$ cat config.mk
export PLATFORM = asap7
export DESIGN_NAME = uart_tx_buffered
export DESIGN_NICKNAME = d
export VERILOG_FILES = /design/src/rtl/uart_tx_buffered.sv
export SDC_FILE = /design/constraint.sdc
export NUM_CORES = 1
export LEC_CHECK = 0
export BUFFER_PORTS_ARGS = -buffer_cell BUFx2_ASAP7_75t_R
export CAP_MARGIN = 20
export CORE_MARGIN = 2
export CORE_UTILIZATION = 45
export CORNER = WC
export DETAILED_ROUTE_END_ITERATION = 6
export PLACE_DENSITY = 0.67
export SLEW_MARGIN = 25
export SYNTH_ARGS = -nofsm -noshare
export SYNTH_HDL_FRONTEND = slang
export SYNTH_SLANG_ARGS = --single-unit
$ cat constraint.sdc
# times in ps, capacitances in fF
create_clock -name clk_100mhz -period 564 [get_ports clk_100mhz]
set_input_delay 56.4 -clock clk_100mhz [delete_from_list [all_inputs] [get_ports clk_100mhz]]
set_output_delay 56.4 -clock clk_100mhz [all_outputs]
set_load 2 [all_outputs]
$ cat src/rtl/uart_tx_buffered.sv
// Buffered UART transmitter: valid/ready byte FIFO feeding an 8-N-1 serialiser.
// Define UART_TX_PARITY_EN for 8-E-1 frames (even parity bit between data and stop).
module uart_tx_buffered #(
   parameter int CLKS_PER_BIT = 10417,
   parameter int FIFO_DEPTH   = 16
) (
   input  logic                          clk_100mhz,
   input  logic                          rst_n,
   input  logic [7:0]                    data_in,
   input  logic                          valid_in,
   output logic                          ready_out,
   output logic                          tx,
   output logic                          busy,
   output logic [$clog2(FIFO_DEPTH):0]   fifo_count
);

   localparam int AW = $clog2(FIFO_DEPTH);
   localparam int CW = $clog2(CLKS_PER_BIT);
   localparam logic [CW-1:0] BAUD_LAST = CW'(CLKS_PER_BIT - 1);

`ifdef UART_TX_PARITY_EN
   typedef enum logic [2:0] {S_IDLE, S_START, S_DATA, S_PARITY, S_STOP} state_t;
`else
   typedef enum logic [2:0] {S_IDLE, S_START, S_DATA, S_STOP} state_t;
`endif

   logic [7:0]    r_mem [FIFO_DEPTH];
   logic [AW:0]   r_wr_ptr;
   logic [AW:0]   r_rd_ptr;
   state_t        r_state;
   logic [CW-1:0] r_baud;
   logic [2:0]    r_bit_idx;
   logic [7:0]    r_shift;
   logic          r_tx;

   logic w_empty;
   logic w_full;
   logic w_push;
   logic w_pop;
   logic w_bit_end;

   always_comb begin
      w_empty   = (r_wr_ptr == r_rd_ptr);
      w_full    = (r_wr_ptr[AW] != r_rd_ptr[AW]) && (r_wr_ptr[AW-1:0] == r_rd_ptr[AW-1:0]);
      w_push    = valid_in && !w_full;
      w_bit_end = (r_baud == BAUD_LAST);
      // Pop when leaving IDLE or on the last stop cycle, so frames chain with no gap
      w_pop     = !w_empty && ((r_state == S_IDLE) || ((r_state == S_STOP) && w_bit_end));
   end

   always_ff @(posedge clk_100mhz) begin
      if (!rst_n) begin
         r_wr_ptr <= '0;
         r_rd_ptr <= '0;
      end else begin
         if (w_push) r_wr_ptr <= r_wr_ptr + (AW+1)'(1);
         if (w_pop)  r_rd_ptr <= r_rd_ptr + (AW+1)'(1);
      end
   end

   always_ff @(posedge clk_100mhz) begin
      if (w_push) r_mem[r_wr_ptr[AW-1:0]] <= data_in;
   end

   // tx is registered from the current state, so the line lags the state by one cycle
   always_ff @(posedge clk_100mhz) begin
      if (!rst_n) begin
         r_state   <= S_IDLE;
         r_baud    <= '0;
         r_bit_idx <= '0;
         r_shift   <= '0;
         r_tx      <= 1'b1;
      end else begin
         if ((r_state == S_IDLE) || w_bit_end) r_baud <= '0;
         else                                   r_baud <= r_baud + CW'(1);

         case (r_state)
            S_IDLE: begin
               r_tx <= 1'b1;
               if (!w_empty) begin
                  r_shift <= r_mem[r_rd_ptr[AW-1:0]];
                  r_state <= S_START;
               end
            end
            S_START: begin
               r_tx <= 1'b0;
               if (w_bit_end) begin
                  r_bit_idx <= '0;
                  r_state   <= S_DATA;
               end
            end
            S_DATA: begin
               r_tx <= r_shift[r_bit_idx];
               if (w_bit_end) begin
                  r_bit_idx <= r_bit_idx + 3'd1;
`ifdef UART_TX_PARITY_EN
                  if (r_bit_idx == 3'd7) r_state <= S_PARITY;
`else
                  if (r_bit_idx == 3'd7) r_state <= S_STOP;
`endif
               end
            end
`ifdef UART_TX_PARITY_EN
            S_PARITY: begin
               r_tx <= ^r_shift;
               if (w_bit_end) r_state <= S_STOP;
            end
`endif
            S_STOP: begin
               r_tx <= 1'b1;
               if (w_bit_end) begin
                  if (!w_empty) begin
                     r_shift <= r_mem[r_rd_ptr[AW-1:0]];
                     r_state <= S_START;
                  end else begin
                     r_state <= S_IDLE;
                  end
               end
            end
            default: r_state <= S_IDLE;
         endcase
      end
   end

   assign tx         = r_tx;
   assign ready_out  = !w_full;
   assign busy       = (r_state != S_IDLE) || !w_empty;
   assign fifo_count = r_wr_ptr - r_rd_ptr;

endmodule

* Word level (Yosys, flattened, before mapping)
Memory sizes are Yosys's and may differ from the RTL's. A register that Yosys moved wholly into a read port is not among the register bits.
Cells that the tools add are included.
** Storage, ports and cells
- RAM bits :: 128
- Bits in registers :: 39
- Memories kept :: 1
- Output and inout bits :: 8
** Memory list
- r_mem :: depth 16, width 8, rd ports 1, clocked after Yosys merged registers in 1, wr ports 1, RTL line 27 : logic [7:0] r_mem [FIFO_DEPTH];
** Operators by class
- $add $sub $neg :: 5
- Mux-type cells :: 20
- Equal/unequal tests :: 13
- Reductions and logical operators :: 19
- Order comparisons :: 1
- Bitwise logic cells :: 1
** Operators with widths (count)
- $mux W3 :: 7
- $mux W8 :: 2
- $pmux W8 S2 :: 1
- $add A14 B1 Y14 const B :: 1
- $eq A14 B14 Y1 const B :: 1
- $pmux W3 S4 :: 1
- $add A5 B1 Y5 const B :: 2
- $ne A2 B2 Y1 const B :: 5
- $mux W4 :: 2
- $eq A3 B2 Y1 const B :: 2
- $pmux W3 S2 :: 1
- $reduce_bool A3 Y1 :: 2
- $eq A5 B5 Y1 :: 1
- $reduce_and A5 Y1 :: 1
- $sub A5 B5 Y5 :: 1
- $eq A4 B4 Y1 :: 1
- $logic_and A1 B1 Y1 :: 4
- $lt A3 B4 Y1 const B :: 1
- $mux W1 :: 4
- $reduce_bool A2 Y1 :: 2
- $reduce_or A2 Y1 :: 2
- $add A3 B1 Y3 const B :: 1
- $bmux W1 S3 :: 1
- $eq A3 B1 Y1 const B :: 1
- 9 further kinds :: 12

* Depth between registers and ports, before layout
Gate-level depths: netlist (run 1).
- Depth after elaboration :: 6
- Depth in mapped cells :: 9

* Worst setup path after synthesis (run 1)
Ideal clock, no wire load.
- Path kind :: reg2reg
- Start :: reg r_rd_ptr[2]
- End :: mem r_mem[10][6]
- Buffers on the path :: 3
- Slack :: 94.4 ps
- Data required time :: 535.7 ps
- Arrival :: 441.3 ps
- Setup time :: 28.3 ps
- Period minus slack after synthesis :: 469.6 ps
- Cell stages (with the launch flop) :: 9
- Cell sequence :: DFFHQNx1 > XOR2x2 > OR5x1 > BUFx6f > BUFx12f > AND5x2 > BUFx6f > NOR2x1 > AO21x2
** On the way
- Longest elaborated chain between the ends :: 6
** RTL lines
- from (decl) :: RTL line 29 : logic [AW:0] r_rd_ptr;
- from (signal assigned) :: RTL line 57 : if (w_pop) r_rd_ptr <= r_rd_ptr + (AW+1)'(1);
- $eq A4 B4 Y1 :: RTL line 44 : w_full = (r_wr_ptr[AW] != r_rd_ptr[AW]) && (r_wr_ptr[AW-1:0] == r_rd_ptr[AW-1:0]);
- $logic_and A1 B1 Y1 :: RTL line 44
- $logic_not A1 Y1 :: RTL line 45 : w_push = valid_in && !w_full;
- $logic_and A1 B1 Y1 :: RTL line 45
- $mux W1 :: RTL line 62 : if (w_push) r_mem[r_wr_ptr[AW-1:0]] <= data_in;
- $mux W1 (implied by the code) :: RTL line 62
- to (decl) :: RTL line 27
No other way between the ends.

* Worst setup path after layout (run 1)
- Start :: reg r_rd_ptr[3]
- End :: out busy
** On the way
- Longest elaborated chain between the ends :: 3
** RTL lines
- $eq A5 B5 Y1 :: RTL line 43 : w_empty = (r_wr_ptr == r_rd_ptr);
- $logic_not A1 Y1 :: RTL line 127 : assign busy = (r_state != S_IDLE) || !w_empty;
- $logic_or A1 B1 Y1 :: RTL line 127
- to (decl) :: RTL line 13 : output logic busy,
No other way between the ends.

==> impl_results.rst, run 1 <==
.. list-table::
   :header-rows: 1

   * - Metric
     - Value
   * - Switch share
     - 0.317
   * - Clock tree from TritonCTS
     - built
   * - Cell count of the worst hold path
     - 2
   * - Total die area
     - about 420 sq um
   * - Initial DRC count
     - 178
   * - Number of standard cells after synthesis
     - approximately 940
   * - Routed length per placed instance
     - between 2 and 2.5 um
   * - Sequential share of the synthesized area
     - 0.400
   * - Placer's final routability congestion estimate
     - just under 0.6
   * - PwrDens
     - roughly 6900 nW/um^2
   * - Total clock buffers created by CTS
     - 17
   * - Worst-skew pair later-pin latency
     - between 100 and 150 ps
   * - Final Slew Violations
     - 0
   * - Hold Crit Class
     - in2reg
   * - Setup WS pre-CTS
     - a little under 80 ps
   * - Proportion of register bits with asynchronous set or reset after synthesis
     - 0
   * - Worst Reg-to-Reg Cells
     - 6
   * - Placement-stage cell area
     - approximately 120 sq um
   * - Via Count
     - just under 8,000
   * - Router iterations before antenna repair
     - 3
   * - Vertical die dimension
     - 20.6 um
   * - Via-per-instance ratio
     - 7.34
   * - Global-route wire length before repair
     - ~3600 um
   * - Slowest stage cell on the critical path
     - OR5x2_ASAP7_75t_R
   * - Horizontal die dimension
     - just over 20 um
   * - Slack of the critical path
     - between 10 and 15 ps
   * - Core area
     - around 270 sq um
   * - Diode insertion count for antenna repair
     - 0
   * - Root Buffer
     - BUFx4_ASAP7_75t_R
   * - Final hold violation count
     - 0
   * - Sort of element at the end of the critical path
     - primary output
   * - Global routing usage summed across all routing layers
     - 0.0655
   * - Predominant post-synthesis flop cell
     - DFFHQNx1_ASAP7_75t_R
   * - Startpoint class of the critical path
     - flip-flop
   * - Final-layout fill cell count
     - 1,324
   * - Maximum number of pins on one net before global-route repair
     - just under 50
   * - Global route total overflow
     - 0
   * - Library cells used by synthesis
     - 35
   * - Tightest Pin Transition
     - roughly 240 ps
   * - Drt drc
     - 0
   * - Number of levels the H-tree was split into
     - 4
   * - Status
     - finished, final reports clean
   * - Max capacitance violation total
     - 0
   * - Worst stage delay on the critical path
     - around 130 ps
   * - Maximum buffer depth of the clock tree
     - 2
   * - Number of nets with antenna violations after routing
     - 0
   * - Total I/O pin count
     - 19
   * - Yosys reg bits
     - between 150 and 200
   * - Dpl hpwl
     - about 1600 um
   * - Timing-limited maximum frequency
     - ~1.8 GHz
   * - Fraction of layout instances using a drive strength above 1
     - 0.260
   * - Crit-path cells
     - XOR2x2, OR5x2, OR2x2, BUFx2
   * - Worst-case register-to-register setup slack
     - about 75 ps
   * - Worst slew margin relative to its limit
     - 0.262
   * - Commonest non-fill, non-tap cell in the layout
     - DFFHQNx1_ASAP7_75t_R
   * - Synth top area cells
     - DFFHQNx1_ASAP7_75t_R, AO21x1_ASAP7_75t_R, NOR2x1_ASAP7_75t_R
   * - Cell area after synthesis
     - 124 sq um
   * - Synth-to-Final Area Change
     - 5.79%
   * - Setup repair after global routing missed its margin
     - yes
   * - Reg clk slew, reported paths
     - ~31 ps
   * - # clock sinks
     - 170
   * - CP bufs+invs
     - 1
   * - Total Negative Setup Slacks
     - 0 ps
   * - Utilization after layout
     - 0.489
   * - Std cell rows
     - 60
   * - Crit-path max FO
     - 14
   * - Leading area contributor after synthesis
     - DFFHQNx1_ASAP7_75t_R
   * - Arrival time of the worst setup path
     - 496 ps
   * - Buffers added on ports
     - 18
   * - Total of endpoints with negative setup slack in the final report
     - 0
   * - Leakage power summed over all cells
     - between 1.5 and 2 uW
   * - Aggregate routed wire length
     - 2310 um
   * - Worst EP required
     - just over 500 ps
   * - Share of the cycle needed by the critical path after routing
     - 0.980
   * - Switch Pwr
     - approximately 290 uW
   * - Pint
     - just over 600 uW
   * - Relative contribution of combinational cells to total power
     - 0.303
   * - Count of nets after finishing
     - 945
   * - Final hold slack
     - between 3 and 4 ps
   * - Post-synthesis average cell area
     - between 0.1 and 0.15 sq um
   * - Cell count along the critical path
     - 4
   * - Register share of total power
     - 0.416
   * - Worst Path Class, Setup
     - reg2out
   * - Post-synth net total
     - between 900 and 1,000
   * - Non-Filler Cell Area, Final
     - 131 sq um
   * - Commonest non-fill, non-tap cells in the layout
     - DFFHQNx1_ASAP7_75t_R, AO21x1_ASAP7_75t_R, NOR2x1_ASAP7_75t_R, NAND2x1_ASAP7_75t_R, INVx1_ASAP7_75t_R
   * - Proportion of power drawn by the clock network
     - 0.282
   * - Largest delay contributor family on the critical path
     - simple AND/OR/NAND/NOR gates
   * - Setup clock skew after layout
     - roughly 11 ps
   * - Yosys Warn Count
     - 1
   * - Number of global-route vias before repair
     - around 6,900
   * - IR drop worst, VDD
     - roughly 0.0030 V
   * - Share of the synthesized area in the top cell type
     - 0.400
   * - Effective utilization at floorplan
     - 0.463
   * - Final critical path time including I/O delays and setup
     - roughly 550 ps
-- cell usage after synthesis (21+ instances only) --
| library cell | count |
|---|---|
| AND3x1_ASAP7_75t_R | 24 |
| DFFHQNx1_ASAP7_75t_R | 170 |
| OA211x2_ASAP7_75t_R | 62 |
| AO21x1_ASAP7_75t_R | 122 |
| BUFx2_ASAP7_75t_R | 48 |
| INVx1_ASAP7_75t_R | 82 |
| BUFx6f_ASAP7_75t_R | 21 |
| AND2x2_ASAP7_75t_R | 32 |
| AND4x1_ASAP7_75t_R | 23 |
| NAND2x1_ASAP7_75t_R | 89 |
| OAI21x1_ASAP7_75t_R | 25 |
| NOR2x1_ASAP7_75t_R | 95 |
| OR3x1_ASAP7_75t_R | 31 |
-- logic make-up (layout without fill, tap and decap cells) --
kind of cell,after synthesis,after routing,share of synthesized area
AOI/OAI and AO/OA,258,258,0.221
DFF,170,170,0.400
and+or+nand+nor,329,329,0.258
buffers and inverters,164,167,0.0928
adders and majority gates,4,4,0.00542
xor gates and xnor gates,17,17,0.0221
-- per-stage QoR --
stage,power [uW],cells
after global placement,659,1023
after floorplan,639,942
after CTS,911,1060
after detailed placement,660,1023
after global routing,939,1065
final,910,1065
-- routing by layer --
| metal | wire length (um) | global-route usage | vias to the layer above |
|---|---|---|---|
| M5 | 33 | 0.0128 | 0 |
| M7 | 0 | 0 | - |
| M4 | 151 | 0.0171 | 32 |
| M1 | - | - | 3180 |
| M2 | 1010 | 0.161 | 4310 |
| M3 | 1110 | 0.128 | 295 |
| M6 | 0 | 0 | 0 |
-- final cells by class --
| class | count | area (sq um) | area share |
|---|---|---|---|
| multi-input combinational | 608 | 62.8 | 0.479 |
| tap | 120 | 3.50 | 0.0267 |
| timing repair buffer | 53 | 4.24 | 0.0324 |
| clock buffer | 18 | 3.81 | 0.0290 |
| clock inverter | 14 | 3.47 | 0.0265 |
| sequential | 170 | 49.6 | 0.379 |
| inverter | 82 | 3.59 | 0.0274 |
-- power by group through the flow --
stage | Combinational (uW) | Clock [uW] | Sequential (uW)
global placement | 269 | 0 | 390
CTS | 274 | 258 | 379
global route | 290 | 268 | 381
floorplan | 255 | 0 | 384
detailed placement | 270 | 0 | 390
finish | 276 | 256 | 378
-- timing repair --
item / 4_1_cts / 5_1_grt
setup buffers: 5 / 1
pin swaps: 1 / 3
hold buffers: 1 / 4
hold endpoints to repair: 2 / 11
gates resized for setup: 2 / 4
endpoints found under the setup margin: 2 / 4
-- flip-flops by register name, indices dropped and copies added, names as in the netlist, named ones only --
signal / count
r_mem: 128
r_baud: 14
r_shift: 8
r_rd_ptr: 5
r_wr_ptr: 5
r_bit_idx: 3
r_state: 2
tx: 1
-- path summary, 6_finish.rpt --
check	from	end
worst max-delay path	r_rd_ptr[3]	busy
worst max register to register	r_rd_ptr[4]	r_mem[3][1]
worst min-delay path	data_in[1]	r_mem[6][1]
worst min register to register	r_mem[9][7]	r_mem[9][7]
(Power assumes the default switching activity.)
==> run 2: changes to the inputs <==
--- a/config.mk
+++ b/config.mk
@@ -12,6 +12,7 @@
 export CORNER = WC
 export DETAILED_ROUTE_END_ITERATION = 6
 export PLACE_DENSITY = 0.67
+export REMOVE_ABC_BUFFERS = 1
 export SLEW_MARGIN = 25
 export SYNTH_ARGS = -nofsm -noshare
 export SYNTH_HDL_FRONTEND = slang
==> run 2 against run 1 <==
Power up 2.4%; clock skew up 1.0 ps; global-route usage about the same; register-to-register slack worse by 3 ps; non-clock buffer count up 2; sequential power about the same.
==> impl_results.rst, run 2 (synthesized netlist as in run 1, its figures left out) <==
.. list-table::
   :header-rows: 1

   * - Metric
     - Value
   * - Std cell rows
     - 60 (unchanged)
   * - Multi-input gate area
     - 62.8 sq um (about the same)
   * - Effective utilization at floorplan
     - 0.463 (unchanged)
   * - Sort of element at the end of the critical path
     - primary output
   * - Pint
     - 629 uW (+1.5%)
   * - Final Slew Violations
     - 0 (unchanged)
   * - Worst Path Class, Setup
     - reg2out
   * - Commonest non-fill, non-tap cell in the layout
     - DFFHQNx1_ASAP7_75t_R
   * - Total of endpoints with negative setup slack in the final report
     - 0 (unchanged)
   * - Tightest Pin Transition
     - 222 ps (-14.0 ps)
   * - Setup repair after global routing missed its margin
     - no
   * - Hold Crit Class
     - in2reg
   * - Total clock buffers created by CTS
     - 17 (unchanged)
   * - Timing-limited maximum frequency
     - 1.83 GHz (+1.1%)
   * - Global routing usage summed across all routing layers
     - 0.0650 (-0.000487)
   * - # placed instances
     - 1,017 (-0.59%)
   * - Status
     - finished, final reports clean
   * - Leakage power summed over all cells
     - 1.58 uW (+1.2%)
   * - Commonest non-fill, non-tap cells in the layout
     - DFFHQNx1_ASAP7_75t_R, AO21x1_ASAP7_75t_R, NOR2x1_ASAP7_75t_R, NAND2x1_ASAP7_75t_R, INVx1_ASAP7_75t_R
   * - Buffers added on ports
     - 18 (unchanged)
   * - Worst-skew pair later-pin latency
     - 130 ps (about the same)
   * - Worst slew margin relative to its limit
     - 0.306 (+0.0438)
   * - Cell count of the worst hold path
     - 2 (unchanged)
   * - Clock tree from TritonCTS
     - built
   * - Startpoint of the most critical register-to-register path
     - r_rd_ptr[0]
   * - PwrDens
     - 7060 nW/um^2 (+1.7%)
   * - Aggregate routed wire length
     - 2310 um (about the same)
   * - Number of global-route vias before repair
     - 6,891 (-0.59%)
   * - Final-layout fill cell count
     - 1,318 (-0.45%)
   * - Hold path startpoint
     - data_in[6]
   * - Maximum buffer depth of the clock tree
     - 2 (unchanged)
   * - Root Buffer
     - BUFx4_ASAP7_75t_R
   * - Synth-to-Final Area Change
     - 6.61%
   * - Worst EP required
     - 508 ps (about the same)
   * - Global route total overflow
     - 0 (unchanged)
   * - IR drop worst, VDD
     - 0.00440 V (+45%)
   * - Number of flip-flops under the largest register name
     - 128 (unchanged)
   * - Arrival time of the worst setup path
     - 490 ps (-6 ps)
   * - Drt drc
     - 0 (unchanged)
   * - Dpl hpwl
     - 1500 um (-3.4%)
   * - Final hold violation count
     - 0 (unchanged)
   * - Global-route wire length before repair
     - 3620 um (-0.11%)
   * - Diode insertion count for antenna repair
     - 0 (unchanged)
   * - Horizontal die dimension
     - 20.6 um (unchanged)
   * - Placer's final routability congestion estimate
     - 0.539 (-7.9%)
   * - Share of the cycle needed by the critical path after routing
     - 0.970 (-0.0103)
   * - Core area
     - 268 sq um (unchanged)
   * - Register share of total power
     - 0.403 (-0.013)
   * - Setup clock skew after layout
     - 12.4 ps (+1.04 ps)
   * - Relative contribution of combinational cells to total power
     - 0.308 (+0.005)
   * - Reg clk slew, reported paths
     - 32 ps (about the same)
   * - Router iterations before antenna repair
     - 4 (+1)
   * - # clock sinks
     - 170 (unchanged)
   * - Utilization after layout
     - 0.493 (+0.00376)
   * - Final hold slack
     - 3.92 ps (+0.768 ps)
   * - Count of nets after finishing
     - 947 (+0.21%)
   * - Storage element area
     - 49.6 sq um (unchanged)
   * - Proportion of power drawn by the clock network
     - 0.289 (+0.007)
   * - Final critical path time including I/O delays and setup
     - 547 ps (-5.78 ps)
   * - Switch share
     - 0.323 (+0.00617)
   * - Initial DRC count
     - 267 (+50%)
   * - Setup crit start
     - r_rd_ptr[0]
   * - Routed length per placed instance
     - 2.16 um (-0.27%)
   * - Crit-path max FO
     - 9 (-5)
   * - Fraction of layout instances using a drive strength above 1
     - 0.261 (+0.000506)
   * - Via-per-instance ratio
     - 7.39 (+0.64%)
   * - Number of levels the H-tree was split into
     - 4 (unchanged)
   * - Worst Reg-to-Reg Cells
     - 7 (+1)
   * - Max capacitance violation total
     - 0 (unchanged)
   * - Switch Pwr
     - 301 uW (+4.4%)
   * - Maximum number of pins on one net before global-route repair
     - 63 (+29%)
   * - Startpoint class of the critical path
     - flip-flop
   * - Total I/O pin count
     - 19 (unchanged)
   * - Vertical die dimension
     - 20.6 um (unchanged)
   * - Finished Layout Cells
     - 1,067 (+0.19%)
   * - Via Count
     - 7,882 (+0.83%)
   * - Number of nets with antenna violations after routing
     - 0 (unchanged)
   * - Total die area
     - 424 sq um (unchanged)
[run 2: cell count changes in the layout (fill, tap and decap cells not counted), sizes merged]
cell,change
CKINVDC,+2
INV,-2
BUF,+2
[run 2: timing repair]
item / in CTS / in global routing
cloned: 0 / 0
setup buffers: 6 / 1
pin swaps: 2 / 1
gates resized for setup: 5 / 1
hold buffers: 2 / 4
endpoints found under the setup margin: 2 / 2
hold endpoints to repair: 2 / 12
[run 2: critical path: stages (launching register included)]
cell and delay [ps]:
DFFHQNx1_ASAP7_75t_R 84, BUFx2_ASAP7_75t_R 40, XOR2x2_ASAP7_75t_R 45, OR5x1_ASAP7_75t_R 82, BUFx6f_ASAP7_75t_R 41, OR2x2_ASAP7_75t_R 37
BUFx2_ASAP7_75t_R 33
[run 2: layer usage]
layer	share of wire	up-vias	wire length [um]	GRT usage
M1	-	3183	-	-
M2	0.46	4377	1070	0.172
M3	0.45	297	1040	0.117
M4	0.073	25	169	0.0159
M5	0.015	0	35	0.0126
M6	0	0	0	0
M7	0	-	0	0
[run 2: worst paths after layout]
check             slack (ps)      endpoint
setup / recovery          17          busy
hold / removal             4  r_mem[11][6]
setup reg to reg          72   r_mem[9][0]
hold reg to reg           77   r_mem[6][5]
[run 2: stage by stage]
| step | area (sq um) | setup slack (ps) | setup TNS, ps | power (uW) |
|---|---|---|---|---|
| after floorplan | 116 | -544 | -14006 | 612 |
| after global placement | 122 | 83.6 | 0 | 658 |
| after detailed placement | 122 | 77.1 | 0 | 659 |
| after CTS | 131 | 6.29 | 0 | 928 |
| after global routing | 132 | 0.672 | 0 | 961 |
| final | 132 | 17.1 | 0 | 933 |
[run 2: cell type report]
class | instances | area share
clock buffer | 18 | 0.0288
clock inverter | 14 | 0.0314
inverter | 82 | 0.0272
multi-input combinational | 608 | 0.475
sequential | 170 | 0.376
tap | 120 | 0.0265
timing repair buffer | 55 | 0.0348
[run 2: power groups by stage]
stage	combinational (uW)	sequential [uW]	clock, uW
2_1_floorplan	204	408	0
3_3_place_gp	271	387	0
5_1_grt	302	378	281
6_report	287	376	269
3_5_place_dp	272	388	0
4_1_cts	280	376	271
==> run 3: changes to the inputs <==
--- a/config.mk
+++ b/config.mk
@@ -5,6 +5,7 @@
 export SDC_FILE = /design/constraint.sdc
 export NUM_CORES = 1
 export LEC_CHECK = 0
+export ABC_AREA = 1
 export BUFFER_PORTS_ARGS = -buffer_cell BUFx2_ASAP7_75t_R
 export CAP_MARGIN = 20
 export CORE_MARGIN = 2
@@ -13,6 +14,7 @@
 export DETAILED_ROUTE_END_ITERATION = 6
 export PLACE_DENSITY = 0.67
 export REMOVE_ABC_BUFFERS = 1
+export SETUP_SLACK_MARGIN = 10.0
 export SLEW_MARGIN = 25
 export SYNTH_ARGS = -nofsm -noshare
 export SYNTH_HDL_FRONTEND = slang
==> constraint.sdc (replaced) <==
# times in ps, capacitances in fF
create_clock -name clk_100mhz -period 564 [get_ports clk_100mhz]
set_input_delay 84.6 -clock clk_100mhz [delete_from_list [all_inputs] [get_ports clk_100mhz]]
set_output_delay 84.6 -clock clk_100mhz [all_outputs]
set_load 2 [all_outputs]
==> run 3 against run 2 <==
Routed wire length grew 14%; critical path type unchanged; largest cell class unchanged; register-to-register slack lost 54 ps; clock power shrank 2%; largest power group unchanged; critical endpoint is now fifo_count[4].
==> impl_results.rst, run 3 <==
.. list-table::
   :header-rows: 1

   * - Metric
     - Value
   * - # clock sinks
     - 170 (unchanged)
   * - Aggregate routed wire length
     - 2630 um (+14%)
   * - Worst stage delay on the critical path
     - 84 ps (about the same)
   * - Clock tree from TritonCTS
     - built
   * - Status
     - finished, final reports clean
   * - Total I/O pin count
     - 19 (unchanged)
   * - Proportion of register bits with asynchronous set or reset after synthesis
     - 0 (unchanged)
   * - Final Slew Violations
     - 0 (unchanged)
   * - Share of the cycle needed by the critical path after routing
     - 0.992 (+0.0224)
   * - Number of flip-flops under the largest register name
     - 128 (unchanged)
   * - Timing-limited maximum frequency
     - 1.79 GHz (-2.3%)
   * - Cell occurring most often along the worst timing path
     - MAJx2_ASAP7_75t_R
   * - Routed wire length on M3
     - 1270 um (+23%)
   * - Setup WS pre-CTS
     - 51.0 ps (-26.1 ps)
   * - Root Buffer
     - BUFx4_ASAP7_75t_R
   * - Slowest stage cell on the critical path
     - DFFHQNx1_ASAP7_75t_R
   * - Global routing usage summed across all routing layers
     - 0.0671 (+0.00207)
   * - Top cells by instance count after synthesis
     - AO21x1_ASAP7_75t_R, DFFHQNx1_ASAP7_75t_R, NAND2x1_ASAP7_75t_R
   * - Library cells used by synthesis
     - 24 (-31%)
   * - Hold Crit Class
     - in2reg
   * - Arrival time of the worst setup path
     - 475 ps (-16 ps)
   * - Worst EP required
     - 479 ps (-28 ps)
   * - Post-synthesis average cell area
     - 0.126 sq um (-4.5%)
   * - Final critical path time including I/O delays and setup
     - 560 ps (+12.6 ps)
   * - Final hold violation count
     - 0 (unchanged)
   * - Number of standard cells after synthesis
     - 1,137 (+21%)
   * - Leakage power summed over all cells
     - 1.82 uW (+15%)
   * - Tightest Pin Transition
     - 272 ps (+49.9 ps)
   * - Dpl hpwl
     - 1690 um (+13%)
   * - Synth top area cells
     - DFFHQNx1_ASAP7_75t_R, AO21x1_ASAP7_75t_R, NAND2x1_ASAP7_75t_R
   * - M2 routed wirelength after detailed routing
     - 1150 um (+7.8%)
   * - Number of global-route vias before repair
     - 8,281 (+20%)
   * - Horizontal die dimension
     - 21.8 um (+5.9%)
   * - Vertical die dimension
     - 21.8 um (+5.9%)
   * - Worst-skew pair later-pin latency
     - 128 ps (-2 ps)
   * - Startpoint class of the critical path
     - flip-flop
   * - Commonest non-fill, non-tap cell in the layout
     - AO21x1_ASAP7_75t_R
   * - Predominant post-synthesis flop cell
     - DFFHQNx1_ASAP7_75t_R
   * - Non-Filler Cell Area, Final
     - 152 sq um (+15%)
   * - M4 Wirelength
     - 170 um (+0.59%)
   * - Global route total overflow
     - 0 (unchanged)
   * - Total clock buffers created by CTS
     - 17 (unchanged)
   * - Sort of element at the end of the critical path
     - primary output
   * - Placement-stage cell area
     - 145 sq um (+18%)
   * - Core area
     - 311 sq um (+16%)
   * - Buffers added on ports
     - 18 (unchanged)
   * - Total die area
     - 476 sq um (+12%)
   * - Worst slew margin relative to its limit
     - 0.150 (-0.156)
   * - IR drop worst, VDD
     - 0.00217 V (-51%)
   * - Number of nets with antenna violations after routing
     - 0 (unchanged)
   * - Share of the synthesized area in the top cell type
     - 0.347 (-0.0530)
   * - Setup repair after global routing missed its margin
     - yes
   * - PwrDens
     - 6650 nW/um^2 (-5.9%)
   * - Diode insertion count for antenna repair
     - 0 (unchanged)
   * - CP bufs+invs
     - 2 (-1)
   * - Drt drc
     - 0 (unchanged)
   * - Max capacitance violation total
     - 0 (unchanged)
   * - Slack of the critical path
     - 4.48 ps (-12.6 ps)
   * - Crit-path max FO
     - 2 (-7)
   * - Global-route wire length before repair
     - 4200 um (+16%)
   * - Leading area contributor after synthesis
     - DFFHQNx1_ASAP7_75t_R
   * - Utilization after layout
     - 0.489 (-0.00421)
   * - Commonest non-fill, non-tap cells in the layout
     - AO21x1_ASAP7_75t_R, DFFHQNx1_ASAP7_75t_R, NAND2x1_ASAP7_75t_R, AOI21x1_ASAP7_75t_R, NAND3x1_ASAP7_75t_R
   * - Routed length per placed instance
     - 2.06 um (-4.9%)
   * - Crit-path cells
     - BUFx3, NOR2x2, FAx1, MAJx2, MAJx2, XOR2x2, BUFx6f
   * - Placer's final routability congestion estimate
     - 0.537 (-0.46%)
   * - Largest delay contributor family on the critical path
     - adder cells
   * - Maximum number of pins on one net before global-route repair
     - 65 (+3.2%)
   * - Number of levels the H-tree was split into
     - 4 (unchanged)
   * - Count of nets after finishing
     - 1,149 (+21%)
   * - Reg clk slew, reported paths
     - 26 ps (-7 ps)
   * - Setup clock skew after layout
     - 8.38 ps (-4.01 ps)
   * - Router iterations before antenna repair
     - 4 (unchanged)
   * - Worst Path Class, Setup
     - reg2out
   * - Synth-to-Final Area Change
     - 6.49%
   * - Total of endpoints with negative setup slack in the final report
     - 0 (unchanged)
   * - Via-per-instance ratio
     - 7.19 (-2.6%)
   * - Yosys reg bits
     - 170 (unchanged)
   * - Final-layout fill cell count
     - 1,547 (+17%)
   * - Effective utilization at floorplan
     - 0.459 (-0.00343)
   * - Via Count
     - 9,201 (+17%)
   * - Std cell rows
     - 65 (+8.3%)
   * - Most frequent cell after synthesis
     - AO21x1_ASAP7_75t_R
   * - Fraction of layout instances using a drive strength above 1
     - 0.166 (-0.0946)
   * - Initial DRC count
     - 175 (-34%)
   * - Sequential share of the synthesized area
     - 0.347 (-0.0530)
   * - Cell area after synthesis
     - 143 sq um (+15%)
   * - Yosys Warn Count
     - 1 (unchanged)
   * - Number of hold-repair buffers added at the cts stage
     - 0 (-2)
   * - Maximum buffer depth of the clock tree
     - 2 (unchanged)
[run 3: per-layer routing]
metal / GRT usage / share of wire
M7: 0 / 0
M6: 0 / 0
M5: 0.0137 / 0.015
M4: 0.0142 / 0.065
M3: 0.134 / 0.48
M2: 0.163 / 0.44
[run 3: area by class of cell]
class | instances | area [sq um] | area share
well taps | 130 | 3.79 | 0.0249
inverters | 81 | 3.62 | 0.0238
clock inverters | 8 | 1.02 | 0.00672
clock buffers | 24 | 4.94 | 0.0325
repair buffers | 69 | 6.36 | 0.0418
flip-flops and latches | 170 | 49.6 | 0.326
multi-input cells | 797 | 82.6 | 0.544
[run 3: tightest hold or removal path, cell delays in order]
cell	delay [ps]
BUFx2_ASAP7_75t_R	53
OAI21x1_ASAP7_75t_R	22
AOI21x1_ASAP7_75t_R	14
[run 3: worst paths after layout]
check                     from            end  slack [ps]  depth (start not counted)
hold reg to reg   r_mem[10][5]   r_mem[10][5]          91                          2
setup reg to reg   r_rd_ptr[0]   r_mem[10][0]          18                         11
hold / removal           rst_n    r_wr_ptr[2]          30                          3
setup / recovery   r_rd_ptr[0]  fifo_count[4]           4                          7
[run 3: logic make-up (layout without fill, tap and decap cells)]
| group | count (synthesis) | after routing | synth area share |
|---|---|---|---|
| buffers and inverters | 170 | 182 | 0.0741 |
| AO/OA/AOI/OAI | 335 | 335 | 0.237 |
| XOR/XNOR | 18 | 18 | 0.0202 |
| AND/OR/NAND/NOR | 440 | 440 | 0.317 |
| flip-flops | 170 | 170 | 0.347 |
| adder cells (fa/ha/maj) | 4 | 4 | 0.00470 |
[run 3: repair_timing]
action	4_1_cts	5_1_grt
pin swaps	4	4
setup endpoints to repair	4	10
setup buffers	6	8
gates resized for setup	11	2
[run 3: where the power goes]
group / internal (uW) / switching (uW) / leakage (uW)
Combinational: 149 / 220 / 1.19
Sequential: 352 / 24.7 / 0.515
Clock: 150 / 113 / 0.116
[run 3: through the flow]
stage	power, uW	cells	TNS [ps]	hold slack, ps
floorplan	695	1048	-24963	85.1
global placement	747	1233	0	90.4
detailed placement	749	1233	0	90.6
CTS	1010	1271	-7.49	25.9
global route	1040	1279	-31.2	27.0
finish	1010	1279	0	30.3
